This design was run with modified .lib files in place of the original ASAP7 PDK's. Gate delays, capacitances and power were changed (see the excerpt below), so these are not the results of the original ASAP7. The PDK's .lef, .gds and wire RC files are unchanged.

[src/rtl/oisc8_fetch_if.sv]
// Signal bundle between the OISC8 fetch stage, instruction memory and the IBus.
// master = fetch stage, slave = the memory/bus side that feeds it.
interface oisc8_fetch_if #(
    parameter int PC_WIDTH = 16
);
    logic                imem_req;
    logic [PC_WIDTH-1:0] imem_addr;
    logic                imem_valid;
    logic [12:0]         imem_rdata;
    logic                stall;
    logic [7:0]          bus_data;
    logic [12:0]         instr;
    logic                instr_valid;
    logic [15:0]         brpt;

    modport master (
        output imem_req, imem_addr, instr, instr_valid, brpt,
        input  imem_valid, imem_rdata, stall, bus_data
    );

    modport slave (
        input  imem_req, imem_addr, instr, instr_valid, brpt,
        output imem_valid, imem_rdata, stall, bus_data
    );
endinterface

[src/rtl/oisc8_fetch.sv]
// OISC8 fetch/sequencer: PC, in-order imem requests, prefetch FIFO, BRPT0/BRPT1/BRZ handling.
// Optional performance counters (bubble_cnt, branch_cnt) are built when OISC8_FETCH_PERF_EN is defined.
module oisc8_fetch #(
    parameter int                  PC_WIDTH        = 16,
    parameter logic [PC_WIDTH-1:0] RESET_PC        = '0,
    parameter int                  MAX_OUTSTANDING = 2
) (
    input  logic          clk,
    input  logic          rst,
`ifdef OISC8_FETCH_PERF_EN
    output logic [15:0]   bubble_cnt,
    output logic [15:0]   branch_cnt,
`endif
    oisc8_fetch_if.master bus
);

    localparam int          OW        = $clog2(MAX_OUTSTANDING + 1);
    localparam int          DW        = $clog2(2 * MAX_OUTSTANDING + 1);
    localparam int          PW        = (MAX_OUTSTANDING > 1) ? $clog2(MAX_OUTSTANDING) : 1;
    localparam logic [12:0] BUBBLE    = 13'h0F00;
    localparam logic [3:0]  DST_BRPT0 = 4'h2;
    localparam logic [3:0]  DST_BRPT1 = 4'h3;
    localparam logic [3:0]  DST_BRZ   = 4'h4;

    logic [PC_WIDTH-1:0] pc_q, pc_d;
    logic [12:0]         fifo_q [MAX_OUTSTANDING];
    logic [PW-1:0]       rd_ptr_q, rd_ptr_d;
    logic [PW-1:0]       wr_ptr_q, wr_ptr_d;
    logic [OW-1:0]       count_q, count_d;
    logic [OW-1:0]       inflight_q, inflight_d;
    logic [DW-1:0]       discard_q, discard_d;
    logic [15:0]         brpt_q, brpt_d;

    logic [12:0] head;
    logic        head_imm;
    logic [3:0]  head_dst;
    logic [7:0]  head_src;
    logic [7:0]  operand;
    logic        valid;
    logic        retire;
    logic        taken;
    logic        req;
    logic        drop;
    logic        accept;
    logic        push;
    logic        pop;
    logic [OW:0] slots;

    function automatic logic [PW-1:0] ptr_inc(input logic [PW-1:0] p);
        return (p == PW'(MAX_OUTSTANDING - 1)) ? '0 : p + PW'(1);
    endfunction

    always_comb begin
        head                         = fifo_q[rd_ptr_q];
        {head_imm, head_dst, head_src} = head;
        valid                        = (count_q != '0);
        retire                       = valid && !bus.stall;
        operand                      = head_imm ? head_src : bus.bus_data;
        taken                        = retire && (head_dst == DST_BRZ) && (operand == 8'h00);
        // A head retiring this cycle frees its slot, so 1-cycle memory streams without bubbles.
        slots                        = (OW+1)'(count_q) + (OW+1)'(inflight_q) - (OW+1)'(retire);
        req                          = !rst && (slots < (OW+1)'(MAX_OUTSTANDING));
        drop                         = bus.imem_valid && (discard_q != '0);
        accept                       = bus.imem_valid && (discard_q == '0);
        push                         = accept && !taken;
        pop                          = retire && !taken;
    end

    always_comb begin
        pc_d       = req ? pc_q + PC_WIDTH'(1) : pc_q;
        rd_ptr_d   = pop ? ptr_inc(rd_ptr_q) : rd_ptr_q;
        wr_ptr_d   = push ? ptr_inc(wr_ptr_q) : wr_ptr_q;
        count_d    = count_q + OW'(push) - OW'(pop);
        inflight_d = inflight_q + OW'(req) - OW'(accept);
        discard_d  = discard_q - DW'(drop);
        brpt_d     = brpt_q;
        if (retire && (head_dst == DST_BRPT0)) begin
            brpt_d[7:0] = operand;
        end
        if (retire && (head_dst == DST_BRPT1)) begin
            brpt_d[15:8] = operand;
        end
        // Taken branch: everything still owed by memory, including this cycle's request, is stale.
        if (taken) begin
            pc_d       = PC_WIDTH'(brpt_q);
            rd_ptr_d   = '0;
            wr_ptr_d   = '0;
            count_d    = '0;
            inflight_d = '0;
            discard_d  = discard_q - DW'(drop) + DW'(inflight_q) - DW'(accept) + DW'(req);
        end
    end

    always_ff @(posedge clk) begin
        if (rst) begin
            pc_q       <= RESET_PC;
            rd_ptr_q   <= '0;
            wr_ptr_q   <= '0;
            count_q    <= '0;
            inflight_q <= '0;
            discard_q  <= '0;
            brpt_q     <= '0;
        end else begin
            pc_q       <= pc_d;
            rd_ptr_q   <= rd_ptr_d;
            wr_ptr_q   <= wr_ptr_d;
            count_q    <= count_d;
            inflight_q <= inflight_d;
            discard_q  <= discard_d;
            brpt_q     <= brpt_d;
        end
    end

    always_ff @(posedge clk) begin
        if (!rst && push) begin
            fifo_q[wr_ptr_q] <= bus.imem_rdata;
        end
    end

    assign bus.imem_req    = req;
    assign bus.imem_addr   = pc_q;
    assign bus.instr       = valid ? head : BUBBLE;
    assign bus.instr_valid = valid;
    assign bus.brpt        = brpt_q;

`ifdef OISC8_FETCH_PERF_EN
    logic [15:0] bubble_cnt_q;
    logic [15:0] branch_cnt_q;

    always_ff @(posedge clk) begin
        if (rst) begin
            bubble_cnt_q <= '0;
            branch_cnt_q <= '0;
        end else begin
            if (!valid && (bubble_cnt_q != 16'hFFFF)) begin
                bubble_cnt_q <= bubble_cnt_q + 16'd1;
            end
            if (taken && (branch_cnt_q != 16'hFFFF)) begin
                branch_cnt_q <= branch_cnt_q + 16'd1;
            end
        end
    end

    assign bubble_cnt = bubble_cnt_q;
    assign branch_cnt = branch_cnt_q;
`endif

`ifndef SYNTHESIS
    a_resp_expected: assert property (@(posedge clk) disable iff (rst)
        bus.imem_valid |-> ((inflight_q != '0) || (discard_q != '0)));
    a_no_overflow: assert property (@(posedge clk) disable iff (rst)
        (push && !pop) |-> (count_q != OW'(MAX_OUTSTANDING)));
`endif

endmodule

[src/flat_wrapper.sv]
// flat-port wrapper written by rule: the top's interface ports become plain ports
module oisc8_fetch_flat 
#(
    parameter int                  PC_WIDTH        = 16,
    parameter logic [PC_WIDTH-1:0] RESET_PC        = '0,
    parameter int                  MAX_OUTSTANDING = 2
)
  (clk, rst, bus_imem_req, bus_imem_addr, bus_instr, bus_instr_valid, bus_brpt, bus_imem_valid, bus_imem_rdata, bus_stall, bus_bus_data);
  oisc8_fetch_if #(.PC_WIDTH(PC_WIDTH)) bus_i ();
  input  logic clk;
  input  logic rst;
  output wire logic [$bits(bus_i.imem_req)-1:0] bus_imem_req;
  output wire logic [$bits(bus_i.imem_addr)-1:0] bus_imem_addr;
  output wire logic [$bits(bus_i.instr)-1:0] bus_instr;
  output wire logic [$bits(bus_i.instr_valid)-1:0] bus_instr_valid;
  output wire logic [$bits(bus_i.brpt)-1:0] bus_brpt;
  input wire logic [$bits(bus_i.imem_valid)-1:0] bus_imem_valid;
  input wire logic [$bits(bus_i.imem_rdata)-1:0] bus_imem_rdata;
  input wire logic [$bits(bus_i.stall)-1:0] bus_stall;
  input wire logic [$bits(bus_i.bus_data)-1:0] bus_bus_data;
  assign bus_imem_req = bus_i.imem_req;
  assign bus_imem_addr = bus_i.imem_addr;
  assign bus_instr = bus_i.instr;
  assign bus_instr_valid = bus_i.instr_valid;
  assign bus_brpt = bus_i.brpt;
  assign bus_i.imem_valid = bus_imem_valid;
  assign bus_i.imem_rdata = bus_imem_rdata;
  assign bus_i.stall = bus_stall;
  assign bus_i.bus_data = bus_bus_data;
  oisc8_fetch #(.PC_WIDTH(PC_WIDTH), .RESET_PC(RESET_PC), .MAX_OUTSTANDING(MAX_OUTSTANDING)) u_core (.clk(clk), .rst(rst), .bus(bus_i));
endmodule
[config.mk]
export PLATFORM = asap7
export DESIGN_NAME = oisc8_fetch_flat
export DESIGN_NICKNAME = d
export VERILOG_FILES = /design/src/rtl/oisc8_fetch_if.sv /design/src/rtl/oisc8_fetch.sv /design/src/flat_wrapper.sv
export SDC_FILE = /design/constraint.sdc
export NUM_CORES = 1
export LEC_CHECK = 0
export BUFFER_PORTS_ARGS = -buffer_cell BUFx2_ASAP7_75t_R
export CAP_MARGIN = 20
export CELL_PAD_IN_SITES_DETAIL_PLACEMENT = 2
export CELL_PAD_IN_SITES_GLOBAL_PLACEMENT = 2
export CORE_MARGIN = 0.75
export CORE_UTILIZATION = 36
export CORNER = WC
export DETAILED_ROUTE_END_ITERATION = 10
export GPL_TIMING_DRIVEN = 0
export PLACE_DENSITY_LB_ADDON = 0.1
export SLEW_MARGIN = 15
export SYNTH_ARGS = -nofsm -noshare
export SYNTH_HDL_FRONTEND = slang
export SYNTH_SLANG_ARGS = --single-unit
export WC_NLDM_LIB_FILES = /design/modified/asap7sc7p5t_AO_RVT_SS_nldm_211120.lib /design/modified/asap7sc7p5t_INVBUF_RVT_SS_nldm_220122.lib /design/modified/asap7sc7p5t_OA_RVT_SS_nldm_211120.lib /design/modified/asap7sc7p5t_SIMPLE_RVT_SS_nldm_211120.lib /design/modified/asap7sc7p5t_SEQ_RVT_SS_nldm_220123.lib
[constraint.sdc]
# times in ps, capacitances in fF
create_clock -name clk -period 356 [get_ports clk]
set_input_delay 71.2 -clock clk [delete_from_list [all_inputs] [get_ports clk]]
set_output_delay 71.2 -clock clk [all_outputs]
set_load 2 [all_outputs]
[asap7_excerpts/config.mk]
# Excerpt of asap7/config.mk
# A value set with ?= is a default, which the design's own settings replace.
export DONT_USE_CELLS          = *x1p*_ASAP7* *xp*_ASAP7*
export DONT_USE_CELLS          += SDF* ICG*
export PLACE_DENSITY ?= 0.60
export MIN_ROUTING_LAYER       ?= M2
export MIN_CLK_ROUTING_LAYER   ?= M4
export MAX_ROUTING_LAYER       ?= M7
[asap7_excerpts/tech.lef]
# Excerpt of asap7/lef/asap7_tech_1x_201209.lef
LAYER M2
  TYPE ROUTING ;
  DIRECTION HORIZONTAL ;
  WIDTH 0.018 ;
  PITCH 0.045 0.036 ;
END M2
LAYER M3
  TYPE ROUTING ;
  DIRECTION VERTICAL ;
  PITCH 0.036 ;
  WIDTH 0.018 ;
END M3
LAYER M4
  TYPE ROUTING ;
  DIRECTION HORIZONTAL ;
  PITCH 0.048 ;
  WIDTH 0.024 ;
END M4
LAYER M5
  TYPE ROUTING ;
  DIRECTION VERTICAL ;
  PITCH 0.048 ;
  WIDTH 0.024 ;
END M5
LAYER M6
  TYPE ROUTING ;
  DIRECTION HORIZONTAL ;
  PITCH 0.064 ;
  WIDTH 0.032 ;
END M6
LAYER M7
  TYPE ROUTING ;
  DIRECTION VERTICAL ;
  PITCH 0.064 ;
  WIDTH 0.032 ;
  TYPE ROUTING ;
  DIRECTION VERTICAL ;
END M7
# Excerpt of asap7/lef/asap7sc7p5t_28_R_1x_220121a.lef
SITE asap7sc7p5t
  CLASS CORE ;
  SIZE 0.054 BY 0.270 ;
END asap7sc7p5t
[asap7_excerpts/setRC.tcl]
# Excerpt of asap7/setRC.tcl
# kohm/um and fF/um, for estimates until the routed wires are extracted.
set_layer_rc -layer M2 -resistance 4.62311E-02 -capacitance 1.84542E-01
set_layer_rc -layer M3 -resistance 3.63251E-02 -capacitance 1.53955E-01
set_layer_rc -layer M4 -resistance 2.03083E-02 -capacitance 1.89434E-01
set_layer_rc -layer M5 -resistance 1.93005E-02 -capacitance 1.71593E-01
set_layer_rc -layer M6 -resistance 1.18619E-02 -capacitance 1.76146E-01
set_layer_rc -layer M7 -resistance 1.25311E-02 -capacitance 1.47030E-01
set_wire_rc -signal -resistance 3.23151E-02 -capacitance 1.73323E-01
set_wire_rc -clock -resistance 5.13971E-02 -capacitance 1.44549E-01
[asap7_excerpts/modified/cells.lib]
/* modified .lib: these are not the original PDK's values */
/* An excerpt, not the whole library; the values are the modified ones that the flow read. Cells:
   for some kinds of gate, the type with the most instances after synthesis of run 1. Some cells of
   the worst setup path after layout of run 1 are included. Some of that path's arcs have their
   delay table, with only the index points near the path's slews and loads. Where several tables fit
   an arc's edges, the slowest sets its delay; tables that set no delay on this path are left out.
   Further tables are examples, with their first few index points only. Units and nominal
   conditions, the same in each file, are given once. Other cells, attributes and tables are
   omitted. */
/* /design/modified/asap7sc7p5t_AO_RVT_SS_nldm_211120.lib (modified) */
library (asap7sc7p5t_AO_RVT_SS_nldm_211120) {
  delay_model : table_lookup;
  capacitive_load_unit (1,ff);
  leakage_power_unit : "1pW";
  time_unit : "1ps";
  voltage_unit : "1V";
  nom_voltage : 0.63;
  lu_table_template (delay_template_7x7_x1) {
    variable_1 : input_net_transition;
    variable_2 : total_output_net_capacitance;
  }
  cell (AO21x1_ASAP7_75t_R) {
    area : 0.08748;
    leakage_power () {
      value : 957.342;
    }
    pin (Y) {
      direction : output;
      function : "(A1 * A2) + (B)";
    }
    pin (A1) {
      direction : input;
      capacitance : 0.612262;
    }
    pin (A2) {
      direction : input;
      capacitance : 0.62862;
    }
    pin (B) {
      direction : input;
      capacitance : 0.629678;
    }
  }
  cell (AOI21x1_ASAP7_75t_R) {
    area : 0.11664;
    pin (Y) {
      direction : output;
      function : "(!A1 * !B) + (!A2 * !B)";
      timing () {
        related_pin : "A2";
        timing_sense : negative_unate;
        timing_type : combinational;
        cell_rise (delay_template_7x7_x1) {
          index_1 ("10, 20");
          index_2 ("0.36, 0.72");
          values ( \
            "8.06635, 9.42744", \
            "9.52592, 10.9168" \
          );
        }
      }
    }
    pin (A1) {
      direction : input;
      capacitance : 1.22505;
    }
    pin (A2) {
      direction : input;
      capacitance : 1.05357;
    }
    pin (B) {
      direction : input;
      capacitance : 1.26896;
    }
  }
}
/* /design/modified/asap7sc7p5t_INVBUF_RVT_SS_nldm_220122.lib (modified) */
library (asap7sc7p5t_INVBUF_RVT_SS_nldm_211120) {
  lu_table_template (delay_template_7x7_x1) {
    variable_1 : input_net_transition;
    variable_2 : total_output_net_capacitance;
  }
  cell (BUFx2_ASAP7_75t_R) {
    area : 0.0729;
    leakage_power () {
      value : 1150.4;
    }
    pin (Y) {
      direction : output;
      function : "A";
    }
    pin (A) {
      direction : input;
      capacitance : 0.460915;
    }
  }
  cell (BUFx3_ASAP7_75t_R) {
    area : 0.08748;
    pin (Y) {
      direction : output;
      function : "A";
      timing () {
        related_pin : "A";
        timing_sense : positive_unate;
        timing_type : combinational;
        cell_fall (delay_template_7x7_x1) {
          index_1 ("5, 10, 20");
          index_2 ("2.88, 5.76, 11.52");
          values ( \
            "16.3491, 19.6339, 25.4164", \
            "17.2947, 20.5661, 26.3617", \
            "19.4163, 22.6956, 28.496" \
          );
        }
      }
    }
    pin (A) {
      direction : input;
      capacitance : 0.534813;
    }
  }
  cell (INVx1_ASAP7_75t_R) {
    area : 0.04374;
    leakage_power () {
      value : 516.225;
    }
    pin (Y) {
      direction : output;
      function : "!A";
      timing () {
        related_pin : "A";
        timing_sense : negative_unate;
        timing_type : combinational;
        cell_rise (delay_template_7x7_x1) {
          index_1 ("10, 20, 40");
          index_2 ("0.72, 1.44, 2.88, 5.76");
          values ( \
            "6.67213, 9.36231, 14.6439, 25.1373", \
            "8.6697, 11.4164, 16.7099, 27.1909", \
            "11.4956, 15.2909, 21.0363, 31.5477" \
          );
        }
      }
    }
    pin (A) {
      direction : input;
      capacitance : 0.64243;
    }
  }
}
/* /design/modified/asap7sc7p5t_OA_RVT_SS_nldm_211120.lib (modified) */
library (asap7sc7p5t_OA_RVT_SS_nldm_211120) {
  lu_table_template (delay_template_7x7_x1) {
    variable_1 : input_net_transition;
    variable_2 : total_output_net_capacitance;
  }
  power_lut_template (power_template_7x7_x1) {
    variable_1 : input_transition_time;
    variable_2 : total_output_net_capacitance;
  }
  cell (OA211x2_ASAP7_75t_R) {
    area : 0.11664;
    leakage_power () {
      value : 1548.86;
    }
    pin (Y) {
      direction : output;
      function : "(A1 * B * C) + (A2 * B * C)";
      timing () {
        related_pin : "B";
        timing_sense : positive_unate;
        timing_type : combinational;
        when : "(A1 * !A2 * C)";
        cell_rise (delay_template_7x7_x1) {
          index_1 ("10, 20, 40");
          index_2 ("1.44, 2.88");
          values ( \
            "33.8176, 39.2964", \
            "36.0373, 41.5105", \
            "40.3913, 45.8477" \
          );
        }
      }
      internal_power () {
        related_pin : "C";
        when : "(!A1 * A2 * B)";
        rise_power (power_template_7x7_x1) {
          index_1 ("5, 10");
          index_2 ("1.44, 2.88");
          values ( \
            "0.1269, 0.130225", \
            "0.126303, 0.129638" \
          );
        }
      }
    }
    pin (A1) {
      direction : input;
      capacitance : 0.466094;
    }
    pin (A2) {
      direction : input;
      capacitance : 0.495845;
    }
    pin (B) {
      direction : input;
      capacitance : 0.37589;
    }
    pin (C) {
      direction : input;
      capacitance : 0.386411;
    }
  }
}
/* /design/modified/asap7sc7p5t_SIMPLE_RVT_SS_nldm_211120.lib (modified) */
library (asap7sc7p5t_SIMPLE_RVT_SS_nldm_211120) {
  lu_table_template (delay_template_7x7_x1) {
    variable_1 : input_net_transition;
    variable_2 : total_output_net_capacitance;
  }
  power_lut_template (power_template_7x7_x1) {
    variable_1 : input_transition_time;
    variable_2 : total_output_net_capacitance;
  }
  cell (AND3x1_ASAP7_75t_R) {
    area : 0.08748;
    leakage_power () {
      value : 1266.55;
    }
    pin (Y) {
      direction : output;
      function : "(A * B * C)";
      timing () {
        related_pin : "A";
        timing_sense : positive_unate;
        timing_type : combinational;
        cell_rise (delay_template_7x7_x1) {
          index_1 ("5, 10");
          index_2 ("0.72, 1.44, 2.88");
          values ( \
            "18.7705, 22.1852, 28.1091", \
            "19.4791, 22.8736, 28.8144" \
          );
        }
      }
    }
    pin (A) {
      direction : input;
      capacitance : 0.724242;
    }
    pin (B) {
      direction : input;
      capacitance : 0.674696;
    }
    pin (C) {
      direction : input;
      capacitance : 0.673653;
    }
  }
  cell (FAx1_ASAP7_75t_R) {
    area : 0.20412;
    leakage_power () {
      value : 2126.81;
    }
    pin (CON) {
      direction : output;
      function : "(!A * !B) + (!A * !CI) + (!B * !CI)";
      timing () {
        related_pin : "A";
        timing_sense : negative_unate;
        timing_type : combinational;
        cell_rise (delay_template_7x7_x1) {
          index_1 ("5, 10, 20");
          index_2 ("0.72, 1.44, 2.88");
          values ( \
            "19.4461, 25.6672, 38.0047", \
            "20.5821, 26.8221, 39.1892", \
            "22.5885, 28.8507, 41.2062" \
          );
        }
      }
    }
    pin (SN) {
      direction : output;
      function : "(A * B * !CI) + (A * !B * CI) + (!A * B * CI) + (!A * !B * !CI)";
    }
    pin (A) {
      direction : input;
      capacitance : 1.69823;
    }
    pin (B) {
      direction : input;
      capacitance : 1.85817;
    }
    pin (CI) {
      direction : input;
      capacitance : 1.41006;
    }
  }
  cell (NAND2x1_ASAP7_75t_R) {
    area : 0.08748;
    leakage_power () {
      value : 887.313;
    }
    pin (Y) {
      direction : output;
      function : "(!A) + (!B)";
      timing () {
        related_pin : "A";
        timing_sense : negative_unate;
        timing_type : combinational;
        cell_rise (delay_template_7x7_x1) {
          index_1 ("5, 10");
          index_2 ("0.72, 1.44");
          values ( \
            "8.15195, 10.7368", \
            "9.04738, 11.6544" \
          );
        }
      }
      internal_power () {
        related_pin : "B";
        rise_power (power_template_7x7_x1) {
          index_1 ("5, 10");
          index_2 ("0.72, 1.44");
          values ( \
            "0.162576, 0.167661", \
            "0.155899, 0.162266" \
          );
        }
      }
    }
    pin (A) {
      direction : input;
      capacitance : 0.998891;
    }
    pin (B) {
      direction : input;
      capacitance : 0.9984;
    }
  }
  cell (NOR2x1_ASAP7_75t_R) {
    area : 0.08748;
    leakage_power () {
      value : 797.993;
    }
    pin (Y) {
      direction : output;
      function : "(!A * !B)";
    }
    pin (A) {
      direction : input;
      capacitance : 0.921401;
    }
    pin (B) {
      direction : input;
      capacitance : 0.936541;
    }
  }
  cell (NOR2x2_ASAP7_75t_R) {
    area : 0.1458;
    pin (Y) {
      direction : output;
      function : "(!A * !B)";
      timing () {
        related_pin : "A";
        timing_sense : negative_unate;
        timing_type : combinational;
        cell_fall (delay_template_7x7_x1) {
          index_1 ("20, 40, 80");
          index_2 ("1.44, 2.88, 5.76");
          values ( \
            "17.5128, 21.2364, 28.4499", \
            "23.7185, 28.4992, 36.2242", \
            "32.6667, 39.0777, 49.5536" \
          );
        }
      }
    }
    pin (A) {
      direction : input;
      capacitance : 1.77393;
    }
    pin (B) {
      direction : input;
      capacitance : 1.88868;
    }
  }
  cell (OR4x1_ASAP7_75t_R) {
    area : 0.10206;
    leakage_power () {
      value : 464.828;
    }
    pin (Y) {
      direction : output;
      function : "(A) + (B) + (C) + (D)";
      timing () {
        related_pin : "D";
        timing_sense : positive_unate;
        timing_type : combinational;
        cell_fall (delay_template_7x7_x1) {
          index_1 ("10, 20, 40");
          index_2 ("0.72, 1.44");
          values ( \
            "39.958, 44.3117", \
            "41.1964, 45.5558", \
            "43.3953, 47.7598" \
          );
        }
      }
    }
    pin (A) {
      direction : input;
      capacitance : 0.620467;
    }
    pin (B) {
      direction : input;
      capacitance : 0.571066;
    }
    pin (C) {
      direction : input;
      capacitance : 0.566555;
    }
    pin (D) {
      direction : input;
      capacitance : 0.58794;
    }
  }
  cell (XNOR2x2_ASAP7_75t_R) {
    area : 0.16038;
    leakage_power () {
      value : 2000.78;
    }
    pin (Y) {
      direction : output;
      function : "(A * B) + (!A * !B)";
      timing () {
        related_pin : "A";
        timing_sense : positive_unate;
        timing_type : combinational;
        when : "B";
        cell_rise (delay_template_7x7_x1) {
          index_1 ("5, 10, 20");
          index_2 ("1.44, 2.88");
          values ( \
            "17.7242, 20.9953", \
            "18.4598, 21.732", \
            "19.9096, 23.1757" \
          );
        }
      }
    }
    pin (A) {
      direction : input;
      capacitance : 1.13676;
    }
    pin (B) {
      direction : input;
      capacitance : 1.08208;
    }
  }
}
/* /design/modified/asap7sc7p5t_SEQ_RVT_SS_nldm_220123.lib (modified) */
library (asap7sc7p5t_SEQ_RVT_SS_nldm_220123) {
  lu_table_template (delay_template_7x7) {
    variable_1 : input_net_transition;
    variable_2 : total_output_net_capacitance;
  }
  power_lut_template (passive_power_template_7x1) {
    variable_1 : input_transition_time;
  }
  cell (DFFHQNx1_ASAP7_75t_R) {
    area : 0.2916;
    leakage_power () {
      value : 2581.56;
    }
    pin (QN) {
      direction : output;
      function : "IQN";
      timing () {
        related_pin : "CLK";
        timing_sense : non_unate;
        timing_type : rising_edge;
        cell_fall (delay_template_7x7) {
          index_1 ("10, 20");
          index_2 ("0.72, 1.44, 2.88");
          values ( \
            "47.4067, 52.9703, 61.7412", \
            "49.8313, 55.3949, 64.1595" \
          );
        }
      }
    }
    pin (CLK) {
      direction : input;
      capacitance : 0.437705;
      internal_power () {
        when : "(!D * !QN)";
        fall_power (passive_power_template_7x1) {
          index_1 ("5, 10");
          values ( \
            "0.379094, 0.377327" \
          );
        }
      }
    }
    pin (D) {
      direction : input;
      capacitance : 0.514231;
    }
    ff (IQN,IQNN) {
      clocked_on : "CLK";
      next_state : "!D";
    }
  }
}
(results with the modified .lib)
After elaboration in Yosys (flattened, before gate mapping)

Memory sizes are Yosys's and may differ from the RTL's. A register that Yosys moved wholly into a read port is not among the register bits.
Index checks and enable logic that the tools add are counted.

Memories: 1
Bits in writable memories: 26
Word-level logic and storage cells: 57
Bits of input ports: 25
Bits in registers: 41

Memories:

| name          | words | width | rd ports | clocked after Yosys merged registers in | wr ports | line              | source |
|---|---|---|---|---|---|---|---|
| u_core.fifo_q | 2     | 13    | 1        | 1                                       | 1        | oisc8_fetch.sv:26 | `logic [12:0] fifo_q [MAX_OUTSTANDING];` |

Order comparisons: 1
Reductions and logical operators: 20
Muxes and demuxes: 11
Add/subtract/negate cells: 13
Equality and inequality tests: 3

Operator list:

| kind                  | count |
|---|---|
| $mux 16               | 2 |
| $add 16x1->16 const B | 1 |
| $mux 13               | 1 |
| $logic_and 1x1->1     | 11 |
| $sub 3x1->3           | 3 |
| $eq 4x2->1 const B    | 2 |
| $logic_not 8->1       | 1 |
| $mux 8                | 1 |
| $mux 1                | 6 |
| $add 2x1->2           | 2 |
| $eq 4x3->1 const B    | 1 |
| $reduce_bool 2->1     | 2 |
| $sub 2x1->2           | 2 |
| $add 2x2->3           | 1 |
| $add 3x1->3           | 1 |
| $add 3x2->3           | 1 |
| $logic_not 1->1       | 3 |
| $logic_not 3->1       | 1 |
| $lt 3x2->1 const B    | 1 |
| $mux 3                | 1 |
| $reduce_bool 3->1     | 1 |
| $add 1x1->1 const B   | 2 |
| $reduce_or 2->1       | 1 |

Logic depth before layout (Yosys ltp)

Gate-level depths: netlist of run 1.

Word-level depth: 9
Mapped depth: 12

Worst setup path after synthesis of run 1

No wires, ideal clock.

Path type: input port to flip-flop
From: in rst
To: reg u_core.pc_q[13], in the netlist u_core.bus.imem_addr[13]
Required time: 350.2 ps
Stages on the path: 8
Slack: 22.5 ps
Setup time: 5.8 ps
Arrival time: 327.7 ps
Path through: BUFx3 INVx2 AND3x1 AOI22x1 OR5x1 OR5x1 OA211x2 OA21x2

Word-level cells in the longest chain between the ends: 3

Ends and longest elaborated chain:

| item                               | line               | source |
|---|---|---|
| start: declaration                 | flat_wrapper.sv:11 | `input logic rst;` |
| $logic_not 1->1                    | oisc8_fetch.sv:62  | `req = !rst && (slots < (OW+1)'(MAX_OUTSTANDING));` |
| $logic_and 1x1->1                  | oisc8_fetch.sv:62  |  |
| $reduce_bool 2->1 (no source line) | --                 |  |
| end signal: assignment             | oisc8_fetch.sv:104 | `pc_q <= pc_d;` |
| end: declaration                   | oisc8_fetch.sv:25  | `logic [PC_WIDTH-1:0] pc_q, pc_d;` |

Several ways; a longest one is shown, not always the timed one.
A chain may end at the register's enable or synchronous reset.

Cells and area after synthesis of run 1, for the excerpt's cell types

Instances and area:

| cell type        | count | area (µm²) |
|---|---|---|
| DFFHQNx1         | 68    | 19.829 |
| INVx1            | 66    | 2.887 |
| NAND2x1          | 57    | 4.986 |
| BUFx2            | 50    | 3.645 |
| OA211x2          | 44    | 5.132 |
| AND3x1           | 40    | 3.499 |
| AO21x1           | 35    | 3.062 |
| NOR2x1           | 28    | 2.449 |
| XNOR2x2          | 15    | 2.406 |
| OR4x1            | 10    | 1.021 |
| BUFx3            | 6     | 0.525 |
| AOI21x1          | 4     | 0.467 |
| FAx1             | 1     | 0.204 |
| other types (18) | 72    | 8.384 |
| total            | 496   | 58.495 |

Cell delays on the worst setup path of the routed design of run 1

With extracted wires. A load is pins plus wire; the timer also models wire resistance, so a delay can differ from the table's value at that load.

Path type: flip-flop to flip-flop
Clock arrival at the launching flip-flop: 49.3 ps

Arc by arc:

| cell type | timing arc | transitions | wire delay to the input (ps) | input slew (ps) | fanout | load (fF) | arc delay (ps) |
|---|---|---|---|---|---|---|---|
| DFFHQNx1  | CLK->QN    | rise->fall  | 0.0                          | 19.2            | 1      | 0.59      | 48.6 |
| BUFx3     | A->Y       | fall->fall  | 0.0                          | 18.9            | 5      | 4.02      | 20.1 |
| INVx1     | A->Y       | fall->rise  | 0.9                          | 13.3            | 2      | 1.70      | 10.9 |
| BUFx6f    | A->Y       | rise->rise  | 0.1                          | 16.6            | 10     | 7.42      | 17.3 |
| OA211x2   | B->Y       | rise->rise  | 0.6                          | 14.6            | 1      | 1.89      | 36.5 |
| NOR2x2    | A->Y       | rise->fall  | 0.2                          | 21.5            | 3      | 2.19      | 19.9 |
| OR4x1     | B->Y       | fall->fall  | 0.2                          | 20.4            | 1      | 0.76      | 39.1 |
| OR4x1     | D->Y       | fall->fall  | 0.1                          | 15.5            | 1      | 1.06      | 42.6 |
| BUFx6f    | A->Y       | fall->fall  | 0.1                          | 17.8            | 9      | 10.28     | 20.2 |
| BUFx12f   | A->Y       | fall->fall  | 0.5                          | 15.6            | 10     | 11.69     | 17.5 |
| BUFx6f    | A->Y       | fall->fall  | 0.6                          | 11.2            | 10     | 10.42     | 17.5 |
| OR3x1     | A->Y       | fall->fall  | 1.4                          | 17.5            | 1      | 1.18      | 31.8 |
| AOI21x1   | A2->Y      | fall->rise  | 0.1                          | 16.2            | 1      | 0.67      | 10.2 |

Arrival time: 386.4 ps
Required time: 394.5 ps
Slack: 8.1 ps

(results with the modified .lib)
==> reports/metrics.json, run 1 <==
{
  "run_status": {"value": "finished, final reports clean"},
  "synth.net_count": {"value": 522},
  "multiInputGateArea": {"value": 30.3, "unit": "µm²"},
  "postRouteAntennaNets": {"value": 0},
  "intPower": {"value": 0.335, "unit": "mW"},
  "num-nets-final": {"value": 605},
  "m4WireLength": {"value": 80, "unit": "µm"},
  "dp_slack": {"value": -16.1, "unit": "ps"},
  "hold_viol_final": {"value": 0},
  "post_route_cells_drive_above_1_share": {"value": 44.0, "unit": "%"},
  "worst_slew_margin_rel": {"value": 80.0, "unit": "%"},
  "root_buffer": {"value": "BUFx4"},
  "fin_crit_sh": {"value": 97.7, "unit": "%"},
  "critPathMaxFanout": {"value": 10},
  "grt.overflow.total": {"value": 0},
  "register_area": {"value": 19.8, "unit": "µm²"},
  "globalplace.congestion": {"value": 0.539},
  "maxClockFrequency": {"value": 2870, "unit": "MHz"},
  "groute.usage.overall": {"value": 9.10, "unit": "%"},
  "report.power.total": {"value": 0.511, "unit": "mW"},
  "die_h": {"value": 14.2, "unit": "µm"},
  "grt_max_degree": {"value": 11},
  "grt_first_pass_wirelength": {"value": 2240, "unit": "µm"},
  "die_width": {"value": 14.2, "unit": "µm"},
  "detailroute.via_count": {"value": 4367},
  "transition_time_at_the_pin_with_the_least_slew_margin": {"value": 64.1, "unit": "ps"},
  "cp-end-kind": {"value": "register"},
  "critical_path_required": {"value": 394, "unit": "ps"},
  "floorplan.rows": {"value": 46},
  "clk_transition_reported_paths": {"value": 20, "unit": "ps"},
  "routed-wl-m3": {"value": 714, "unit": "µm"},
  "postPlaceCellArea": {"value": 66.3, "unit": "µm²"},
  "number_of_cells_on_the_worst_reg_to_reg_path": {"value": 12},
  "finalWirelength": {"value": 1440, "unit": "µm"},
  "vias_per_cell": {"value": 6.46},
  "insertion_delay": {"value": 50, "unit": "ps"},
  "cts_tree": {"value": "built"},
  "fin_area": {"value": 68.8, "unit": "µm²"},
  "estimated_wirelength_of_the_detail_placed_design": {"value": 1090, "unit": "µm"},
  "min-delay-path-class": {"value": "input port to register"},
  "max_cap_violations": {"value": 0},
  "gate_power_share": {"value": 36.9, "unit": "%"},
  "worst_hold_path.num_cells": {"value": 2},
  "synth_warnings": {"value": 1},
  "period_minus_slack": {"value": 348, "unit": "ps"},
  "tritoncts.num_buffers": {"value": 9},
  "syn_avg_cell_area": {"value": 0.118, "unit": "µm²"},
  "vdd.ir_drop.worst": {"value": 0.00168, "unit": "V"},
  "drt_pre_antenna_iters": {"value": 4},
  "fill_cells": {"value": 1068},
  "yosys-top-cells-area": {"value": "DFFHQNx1, OA211x2, NAND2x1"},
  "arrival": {"value": 386, "unit": "ps"},
  "clkPwrFrac": {"value": 23.1, "unit": "%"},
  "number_of_global_route_vias_before_repair": {"value": 4464},
  "synth_top_area_cell": {"value": "DFFHQNx1"},
  "drt-initial-drc-count": {"value": 93},
  "whs": {"value": 29.4, "unit": "ps"},
  "timing.final.setup_violations": {"value": 0},
  "clock_tree.buffer_depth": {"value": 2},
  "tritoncts_num_sinks": {"value": 68},
  "synthToLayoutAreaGrowth": {"value": 17.5, "unit": "%"},
  "sequential_area_share_after_synthesis": {"value": 33.9, "unit": "%"},
  "power.switching_fraction": {"value": 34.4, "unit": "%"},
  "post_synthesis_instance_area": {"value": 58.5, "unit": "µm²"},
  "yosysUniqueCellTypes": {"value": 31},
  "rsz_0062_raised_after_global_routing": {"value": "false"},
  "worst_clock_skew_on_the_final_layout": {"value": 3.48, "unit": "ps"},
  "power.net_switching": {"value": 0.176, "unit": "mW"},
  "sequentialPowerShare": {"value": 40.0, "unit": "%"},
  "io_pins": {"value": 72},
  "post-route-worst-setup-slack": {"value": 8.08, "unit": "ps"},
  "design.die.area": {"value": 203, "unit": "µm²"},
  "post-route-util": {"value": 43.6, "unit": "%"},
  "routed_wl_per_cell": {"value": 2.12, "unit": "µm"},
  "post_synthesis_sequential_element_count": {"value": 68},
  "slew_violations": {"value": 0},
  "crit_path_start_kind": {"value": "register"},
  "synth_top_cell_area_share": {"value": 33.9, "unit": "%"},
  "synth_cells": {"value": 496},
  "initial_utilization": {"value": 37.1, "unit": "%"},
  "m2_length": {"value": 600, "unit": "µm"},
  "h-tree-depth": {"value": 3},
  "total_leakage_power": {"value": 664, "unit": "nW"},
  "design.core.area": {"value": 158, "unit": "µm²"},
  "synthArstFlopShare": {"value": 0, "unit": "%"},
  "drc": {"value": 0},
  "power.density_cell_area": {"value": 7440, "unit": "nW/µm²"},
  "most_common_flop_cell_mapped_by_yosys": {"value": "DFFHQNx1"},
  "n_antenna_cell": {"value": 0},
  "critical_path_class": {"value": "register to register"},
  "port-buffer-count": {"value": 70}
}
## layout make-up
class,instances,share of cell area [%]
multi-input cells,297,44.1
flip-flops and latches,68,28.8
plain buffers,64,8.95
repair buffers,72,7.68
inverters,67,4.28
well taps,92,3.90
clock buffers,15,2.16
clock inverters,1,0.0848
## layer usage
layer | GRT usage (%) | vias to the layer above
M1 | - | 1772
M3 | 18.8 | 139
M4 | 2.59 | 42
M2 | 19.8 | 2410
M6 | 0 | 2
M7 | 0 | -
M5 | 3.06 | 2
## Yosys cell counts, types with 2 or more instances
| library cell | number |
|---|---|
| OA211x2 | 44 |
| AND5x1 | 2 |
| BUFx3 | 6 |
| AOI21x1 | 4 |
| INVx1 | 66 |
| NAND2x1 | 57 |
| OA21x2 | 18 |
| XOR2x2 | 2 |
| BUFx2 | 50 |
| OR3x1 | 7 |
| AND4x1 | 2 |
| OR4x1 | 10 |
| OR5x1 | 4 |
| BUFx6f | 4 |
| OR2x2 | 2 |
| DFFHQNx1 | 68 |
| NAND3x1 | 2 |
| BUFx12f | 4 |
| AO21x1 | 35 |
| AND3x1 | 40 |
| AND2x2 | 15 |
| XNOR2x2 | 15 |
| OAI21x1 | 4 |
| NOR2x1 | 28 |
## cells by family after synthesis
logic type                 after synthesis  share of synthesized area [%]
adders and majority gates                2                          0.573
and+or+nand+nor                        170                           26.4
DFF                                     68                           33.9
AOI/OAI and AO/OA                      108                           19.5
buffers and inverters                  131                           15.0
xor gates and xnor gates                17                           4.66
## power groups by stage
stage / clock (mW) / combinational, mW / sequential [mW]
6_report: 0.118 / 0.189 / 0.204
5_1_grt: 0.126 / 0.199 / 0.206
4_1_cts: 0.120 / 0.189 / 0.205
3_5_place_dp: 0 / 0.183 / 0.209
3_3_place_gp: 0 / 0.181 / 0.209
2_1_floorplan: 0 / 0.150 / 0.206
## placed cells by master, fill, tap and decap left out, types with 4 or more instances in the layout
cell and instances:
AND2x2 15, AND3x1 40, XNOR2x2 15, AOI21x1 4, BUFx6f 8, BUFx2 119, BUFx4 9, NAND2x1 56
BUFx4f 5, OR3x1 7, INVx1 66, BUFx12f 4, OAI21x1 4, OR4x1 10, DFFHQNx1 68, OA21x2 18
BUFx3 6, OA211x2 44, NOR2x2 6, AO21x1 35, NOR2x1 22, OR5x1 4
## worst max-delay path: stages (launching register included)
cell	delay (ps)
DFFHQNx1	49
BUFx3	20
INVx1	11
BUFx6f	17
OA211x2	36
NOR2x2	20
OR4x1	39
OR4x1	43
BUFx6f	20
BUFx12f	17
BUFx6f	17
OR3x1	32
AOI21x1	10
## through the flow
step | setup TNS, ps | instances
detailed placement | -387 | 658
finish | 0 | 676
CTS | -0.531 | 675
global route | 0 | 676
floorplan | 0 | 496
global placement | -299 | 658
## final timing paths
kind / from / end / slack (ps)
setup / recovery: register / u_core.discard_q[2] / 8
hold reg to reg: u_core.fifo_q[1][10] / u_core.fifo_q[1][10] / 59
setup reg to reg: register / u_core.discard_q[2] / 8
hold / removal: rst / u_core.discard_q[2] / 29
## state kept, by name, summed over array words and instances (netlist names), named ones only
signal and flops:
u_core.discard_q 3, u_core.bus.imem_addr 16, u_core.count_q 2, u_core.rd_ptr_q 1, u_core.inflight_q 2, u_core.fifo_q 26, u_core.bus.brpt 16, u_core.wr_ptr_q 1
## what timing repair did
item                                    4_1_cts  5_1_grt
setup buffers                                 1        1
gates cloned                                  0        0
endpoints found under the setup margin       43       25
pin swaps                                     1        0
hold buffers                                  0        0
gates resized for setup                      17        2
Note: power is estimated with default switching activity, not from simulation.
==> inputs of run 2 (changes only) <==
--- a/config.mk
+++ b/config.mk
@@ -14,7 +14,7 @@
 export CORNER = WC
 export DETAILED_ROUTE_END_ITERATION = 10
 export GPL_TIMING_DRIVEN = 0
-export PLACE_DENSITY_LB_ADDON = 0.1
+export PLACE_DENSITY = 0.9
 export SLEW_MARGIN = 15
 export SYNTH_ARGS = -nofsm -noshare
 export SYNTH_HDL_FRONTEND = slang
==> constraint.sdc (replaced) <==
# times in ps, capacitances in fF
create_clock -name clk -period 356 [get_ports clk]
set_input_delay 71.2 -clock clk [delete_from_list [all_inputs] [get_ports clk]]
set_output_delay 71.2 -clock clk [all_outputs]
set_load 1 [all_outputs]
(results with the modified .lib)
==> run 2 against run 1 <==
Compared with the run above:
- hold slack better by 2.6 ps
- sequential share of layout area up 0.15 points
- critical path type unchanged
- register-to-register slack better by 2 ps
- combinational power down 2%
- largest cell class unchanged
==> reports/metrics.json, run 2 (synthesized netlist as in run 1, its figures left out) <==
{
  "num-nets-final": {"value": 604},
  "die_width": {"value": 14.2, "unit": "µm"},
  "worst_hold_path.num_cells": {"value": 2},
  "number_of_cells_on_the_worst_reg_to_reg_path": {"value": 11},
  "clock_tree.buffer_depth": {"value": 2},
  "mostFrequentLayoutCells": {"value": "BUFx2, DFFHQNx1, INVx1, NAND2x1, OA211x2"},
  "postRouteAntennaNets": {"value": 0},
  "hold_viol_final": {"value": 0},
  "critPathMaxFanout": {"value": 10},
  "cp-end-kind": {"value": "register"},
  "cts_hold_buffers": {"value": 0},
  "number_of_global_route_vias_before_repair": {"value": 4516},
  "groute.usage.overall": {"value": 9.17, "unit": "%"},
  "slew_violations": {"value": 0},
  "run_status": {"value": "finished, final reports clean"},
  "die_h": {"value": 14.2, "unit": "µm"},
  "grt_max_degree": {"value": 11},
  "vias_per_cell": {"value": 6.56},
  "insertion_delay": {"value": 49, "unit": "ps"},
  "detailroute.via_count": {"value": 4419},
  "m2_length": {"value": 570, "unit": "µm"},
  "rrSetupSlack": {"value": 10, "unit": "ps"},
  "post_route_cells_drive_above_1_share": {"value": 43.5, "unit": "%"},
  "layout_commonest_cell": {"value": "BUFx2"},
  "cts_tree": {"value": "built"},
  "worstHoldEndpoint": {"value": "u_core.discard_q[2]"},
  "port-buffer-count": {"value": 70},
  "drt-initial-drc-count": {"value": 96},
  "critical_path_class": {"value": "register to register"},
  "period_minus_slack": {"value": 346, "unit": "ps"},
  "h-tree-depth": {"value": 3},
  "routed-wl-m3": {"value": 727, "unit": "µm"},
  "fin_tns_setup": {"value": 0, "unit": "ps"},
  "rsz_0062_raised_after_global_routing": {"value": "false"},
  "crit_path_start_kind": {"value": "register"},
  "initial_utilization": {"value": 37.1, "unit": "%"},
  "design.core.area": {"value": 158, "unit": "µm²"},
  "power.density_cell_area": {"value": 7350, "unit": "nW/µm²"},
  "max_cap_violations": {"value": 0},
  "vdd.ir_drop.worst": {"value": 0.00178, "unit": "V"},
  "whs": {"value": 31.9, "unit": "ps"},
  "design.die.area": {"value": 203, "unit": "µm²"},
  "tritoncts.num_buffers": {"value": 9},
  "hold_path_startpoint": {"value": "rst"},
  "grt.overflow.total": {"value": 0},
  "grt_first_pass_wirelength": {"value": 2270, "unit": "µm"},
  "io_pins": {"value": 72},
  "finalWirelength": {"value": 1440, "unit": "µm"},
  "total_leakage_power": {"value": 660, "unit": "nW"},
  "largest_register_ffs": {"value": 26},
  "drc": {"value": 0},
  "worst_clock_skew_on_the_final_layout": {"value": 2.98, "unit": "ps"},
  "regToRegEndpoint": {"value": "u_core.discard_q[2]"},
  "n_antenna_cell": {"value": 0},
  "tritoncts_num_sinks": {"value": 68},
  "critical_path_required": {"value": 393, "unit": "ps"},
  "timing.final.setup_violations": {"value": 0},
  "m4WireLength": {"value": 104, "unit": "µm"},
  "clk_transition_reported_paths": {"value": 18, "unit": "ps"},
  "worst_slew_margin_rel": {"value": 80.8, "unit": "%"},
  "floorplan.rows": {"value": 46},
  "estimated_wirelength_of_the_detail_placed_design": {"value": 1120, "unit": "µm"},
  "arrival": {"value": 383, "unit": "ps"},
  "routed_wl_per_cell": {"value": 2.13, "unit": "µm"},
  "maxClockFrequency": {"value": 2890, "unit": "MHz"},
  "transition_time_at_the_pin_with_the_least_slew_margin": {"value": 61.4, "unit": "ps"},
  "largest-register": {"value": "u_core.fifo_q"},
  "globalplace.congestion": {"value": 0.546},
  "report.power.total": {"value": 0.503, "unit": "mW"},
  "root_buffer": {"value": "BUFx4"},
  "synthToLayoutAreaGrowth": {"value": 16.9, "unit": "%"},
  "min-delay-path-class": {"value": "input port to register"},
  "fin_crit_sh": {"value": 97.3, "unit": "%"},
  "r2r_startpoint": {"value": "u_core.fifo_q[1][12]"},
  "drt_pre_antenna_iters": {"value": 3},
  "post-route-util": {"value": 43.4, "unit": "%"}
}
run 2: metrics by stage:
| stage | worst slack (ps) | instances | cell area [µm²] |
|---|---|---|---|
| 3_3_place_gp | -10.1 | 658 | 66.3 |
| 4_1_cts | 1.36 | 674 | 68.2 |
| 2_1_floorplan | 22.5 | 496 | 58.5 |
| 3_5_place_dp | -15.4 | 658 | 66.3 |
| 6_report | 9.65 | 674 | 68.4 |
| 5_1_grt | 2.02 | 674 | 68.4 |
run 2: worst max path at each step:
stage / depth (start not counted) / endpoint / slack, ps / startpoint
after floorplan: 8 / u_core.bus.imem_addr[13] / 23 / rst
after global placement: 9 / u_core.bus.imem_addr[14] / -10 / register
after detailed placement: 10 / u_core.bus.imem_addr[14] / -15 / register
after CTS: 11 / u_core.fifo_q[0][4] / 1 / register
after global routing: 11 / u_core.discard_q[2] / 2 / u_core.fifo_q[1][12]
final: 11 / u_core.discard_q[2] / 10 / u_core.fifo_q[1][12]
run 2: power by group:
group          internal (mW)  switching, mW
clock network         0.0548         0.0589
registers              0.185         0.0200
logic                 0.0921         0.0920
total                  0.331          0.171
run 2: cell type report:
| type | count | area (µm²) |
|---|---|---|
| fill | 1054 | 89.2 |
| multi-input combinational | 297 | 30.2 |
| sequential | 68 | 19.8 |
| buffer | 63 | 5.98 |
| timing repair buffer | 72 | 5.28 |
| inverter | 67 | 2.95 |
| tap | 92 | 2.68 |
| clock buffer | 14 | 1.41 |
| clock inverter | 1 | 0.0729 |
run 2: worst max-delay path: stages, from the launching register on:
cell      delay (ps)
DFFHQNx1          59
BUFx12f           19
BUFx12f           15
OA211x2           31
NOR2x1            22
OR4x1             42
OR4x1             43
BUFx6f            20
BUFx12f           17
BUFx6f            18
OR3x1             31
AOI21x1           10
run 2: what timing repair did:
action / CTS / global route
endpoints found under the setup margin: 43 / 35
cloned: 0 / 0
hold endpoints to repair: 0 / 0
gates resized for setup: 11 / 4
setup buffers: 1 / 1
pin swaps: 0 / 2
run 2: layer usage:
metal  vias to the layer above  GRT usage, %  share of wire (%)
M7                           -             0                  0
M6                           0             0                  0
M5                           0          2.87                2.4
M4                          34          2.63                7.2
M3                         165          19.9                 51
M2                        2451          18.9                 40
M1                        1769             -                  -
==> inputs of run 3 (changes only) <==
--- a/config.mk
+++ b/config.mk
@@ -10,11 +10,12 @@
 export CELL_PAD_IN_SITES_DETAIL_PLACEMENT = 2
 export CELL_PAD_IN_SITES_GLOBAL_PLACEMENT = 2
 export CORE_MARGIN = 0.75
-export CORE_UTILIZATION = 36
+export CORE_UTILIZATION = 37
 export CORNER = WC
+export CTS_BUF_LIST = BUFx8_ASAP7_75t_R
 export DETAILED_ROUTE_END_ITERATION = 10
 export GPL_TIMING_DRIVEN = 0
-export PLACE_DENSITY = 0.9
+export PLACE_DENSITY = 0.92
 export SLEW_MARGIN = 15
 export SYNTH_ARGS = -nofsm -noshare
 export SYNTH_HDL_FRONTEND = slang
(results with the modified .lib)
==> run 3 against run 2 <==
Compared with the run above:
- critical path depth unchanged
- largest power group unchanged
- first-iteration DRC count is 5.2% lower
- die area shrank 2.4%
- clock power grew 26%
- cell count up 2.2%
- utilization up 2.0 points
- largest cell class unchanged
- sequential cell count did not move
- sequential power hardly changed
==> reports/metrics.json, run 3 (synthesized netlist as in run 1, its figures left out) <==
{
  "run_status": {"value": "finished, final reports clean"},
  "insertion_delay": {"value": 42, "unit": "ps"},
  "m4WireLength": {"value": 106, "unit": "µm"},
  "critical_path_buf_inv_count": {"value": 4},
  "arrival": {"value": 389, "unit": "ps"},
  "timing.final.setup_violations": {"value": 0},
  "power.density_cell_area": {"value": 7680, "unit": "nW/µm²"},
  "tritoncts_num_sinks": {"value": 68},
  "fin_crit_sh": {"value": 98.8, "unit": "%"},
  "initial_utilization": {"value": 37.6, "unit": "%"},
  "worstPathCellList": {"value": "BUFx6f -> BUFx12f -> NAND2x1 -> OA211x2 -> NOR2x2 -> OR4x1 -> OR4x1 -> BUFx6f -> BUFx6f -> OA211x2 -> OA21x2"},
  "critPathMaxFanout": {"value": 10},
  "routed-wl-m3": {"value": 798, "unit": "µm"},
  "critical_path.startpoint": {"value": "u_core.fifo_q[0][12]"},
  "r2r_startpoint": {"value": "u_core.fifo_q[0][12]"},
  "sequentialPowerShare": {"value": 38.0, "unit": "%"},
  "globalplace.congestion": {"value": 0.543},
  "transition_time_at_the_pin_with_the_least_slew_margin": {"value": 61.9, "unit": "ps"},
  "drt-initial-drc-count": {"value": 91},
  "grt.overflow.total": {"value": 0},
  "design.core.area": {"value": 156, "unit": "µm²"},
  "h-tree-depth": {"value": 3},
  "total_leakage_power": {"value": 696, "unit": "nW"},
  "postPlaceCellArea": {"value": 66.3, "unit": "µm²"},
  "number_of_global_route_vias_before_repair": {"value": 4581},
  "whs": {"value": 40.4, "unit": "ps"},
  "detailroute.via_count": {"value": 4569},
  "power.switching_fraction": {"value": 33.2, "unit": "%"},
  "gate_power_share": {"value": 35.4, "unit": "%"},
  "largest_register_ffs": {"value": 26},
  "min-delay-path-class": {"value": "input port to register"},
  "drt_pre_antenna_iters": {"value": 2},
  "cts_tree": {"value": "built"},
  "report.power.total": {"value": 0.543, "unit": "mW"},
  "power.net_switching": {"value": 0.180, "unit": "mW"},
  "post_route_cells_drive_above_1_share": {"value": 44.6, "unit": "%"},
  "floorplan.rows": {"value": 46},
  "finalWirelength": {"value": 1550, "unit": "µm"},
  "fin_area": {"value": 70.7, "unit": "µm²"},
  "clkPwrFrac": {"value": 26.6, "unit": "%"},
  "critical_path_required": {"value": 393, "unit": "ps"},
  "max_cap_violations": {"value": 0},
  "cts_hold_buffers": {"value": 0},
  "tritoncts.num_buffers": {"value": 9},
  "hold_viol_final": {"value": 0},
  "m2_length": {"value": 606, "unit": "µm"},
  "largest-register": {"value": "u_core.fifo_q"},
  "period_minus_slack": {"value": 352, "unit": "ps"},
  "crit_path_start_kind": {"value": "register"},
  "num-nets-final": {"value": 619},
  "worst_clock_skew_on_the_final_layout": {"value": 2.68, "unit": "ps"},
  "slew_violations": {"value": 0},
  "clk_transition_reported_paths": {"value": 13, "unit": "ps"},
  "hold_path_startpoint": {"value": "rst"},
  "critical-path-top-delay-family": {"value": "simple AND/OR/NAND/NOR gates"},
  "n_antenna_cell": {"value": 0},
  "mostFrequentLayoutCells": {"value": "BUFx2, INVx1, DFFHQNx1, NAND2x1, OA211x2"},
  "layout_commonest_cell": {"value": "BUFx2"},
  "drc": {"value": 0},
  "grt_first_pass_wirelength": {"value": 2340, "unit": "µm"},
  "port-buffer-count": {"value": 70},
  "io_pins": {"value": 72},
  "timing.critical_path.mode_cell": {"value": "BUFx6f"},
  "root_buffer": {"value": "BUFx8"},
  "vias_per_cell": {"value": 6.63},
  "intPower": {"value": 0.362, "unit": "mW"},
  "clock_tree.buffer_depth": {"value": 2},
  "cp-end-kind": {"value": "register"},
  "die_h": {"value": 14.1, "unit": "µm"},
  "routed_wl_per_cell": {"value": 2.25, "unit": "µm"},
  "vdd.ir_drop.worst": {"value": 0.00204, "unit": "V"},
  "grt_max_degree": {"value": 20},
  "critical_path_class": {"value": "register to register"},
  "worst_slew_margin_rel": {"value": 80.7, "unit": "%"},
  "critPathMaxStageDelay": {"value": 51, "unit": "ps"},
  "die_width": {"value": 14.1, "unit": "µm"},
  "design.die.area": {"value": 198, "unit": "µm²"},
  "synthToLayoutAreaGrowth": {"value": 20.8, "unit": "%"},
  "crit_path_top_delay_cell": {"value": "DFFHQNx1"},
  "maxClockFrequency": {"value": 2840, "unit": "MHz"},
  "estimated_wirelength_of_the_detail_placed_design": {"value": 1140, "unit": "µm"},
  "postRouteAntennaNets": {"value": 0},
  "groute.usage.overall": {"value": 9.66, "unit": "%"}
}
==> run 3: power by group through the flow <==
stage	clock network, mW	registers (mW)	logic [mW]
final	0.144	0.206	0.192
after global routing	0.152	0.208	0.201
after CTS	0.145	0.206	0.184
after detailed placement	0	0.210	0.181
after global placement	0	0.208	0.176
after floorplan	0	0.206	0.146
==> run 3: path summary, 6_finish.rpt <==
kind	end	slack (ps)	depth (start not counted)
min	u_core.discard_q[2]	40	2
max	u_core.bus.imem_addr[13]	4	11
min reg2reg	u_core.fifo_q[1][10]	60	2
max reg2reg	u_core.bus.imem_addr[13]	4	11
==> run 3: repair_timing <==
action / in CTS / in global routing
endpoints found under the setup margin: 43 / 34
setup buffers: 1 / 17
gates resized for setup: 5 / 14
pin swaps: 0 / 11
==> run 3: routing by layer <==
metal	GRT usage (%)	vias up	share of wire (%)
M6	0	0	0
M2	20.1	2530	39
M5	3.21	0	2.4
M7	0	-	0
M4	2.52	39	6.8
M1	-	1799	-
M3	20.9	201	51
==> run 3: worst reg2reg max path, stage delays in order (launching register included) <==
cell and delay [ps]:
DFFHQNx1 51, BUFx6f 19, BUFx12f 16, NAND2x1 10, OA211x2 36, NOR2x2 22
OR4x1 40, OR4x1 44, BUFx6f 19, BUFx6f 15, OA211x2 43, OA21x2 31
==> run 3: through the flow <==
| stage | utilization (%) | std cells | worst slack [ps] | TNS, ps |
|---|---|---|---|---|
| after floorplan | - | 496 | 22.5 | 0 |
| after global placement | 42.6 | 658 | -8.26 | -130 |
| after detailed placement | 42.6 | 658 | -13.7 | -301 |
| after CTS | 44.0 | 673 | 0.387 | 0 |
| after global routing | 45.4 | 689 | -4.40 | -42.8 |
| final | 45.4 | 689 | 4.34 | 0 |
==> run 3: area by class of cell <==
class                           instances  area [µm²]
Inverter                               67        2.95
Timing Repair Buffer                   88        6.90
Clock buffer                           10        1.75
Buffer                                 62        6.02
Tap cell                               92        2.68
Fill cell                            1055        84.9
Clock inverter                          5       0.262
Sequential cell                        68        19.8
Multi-Input combinational cell        297        30.3
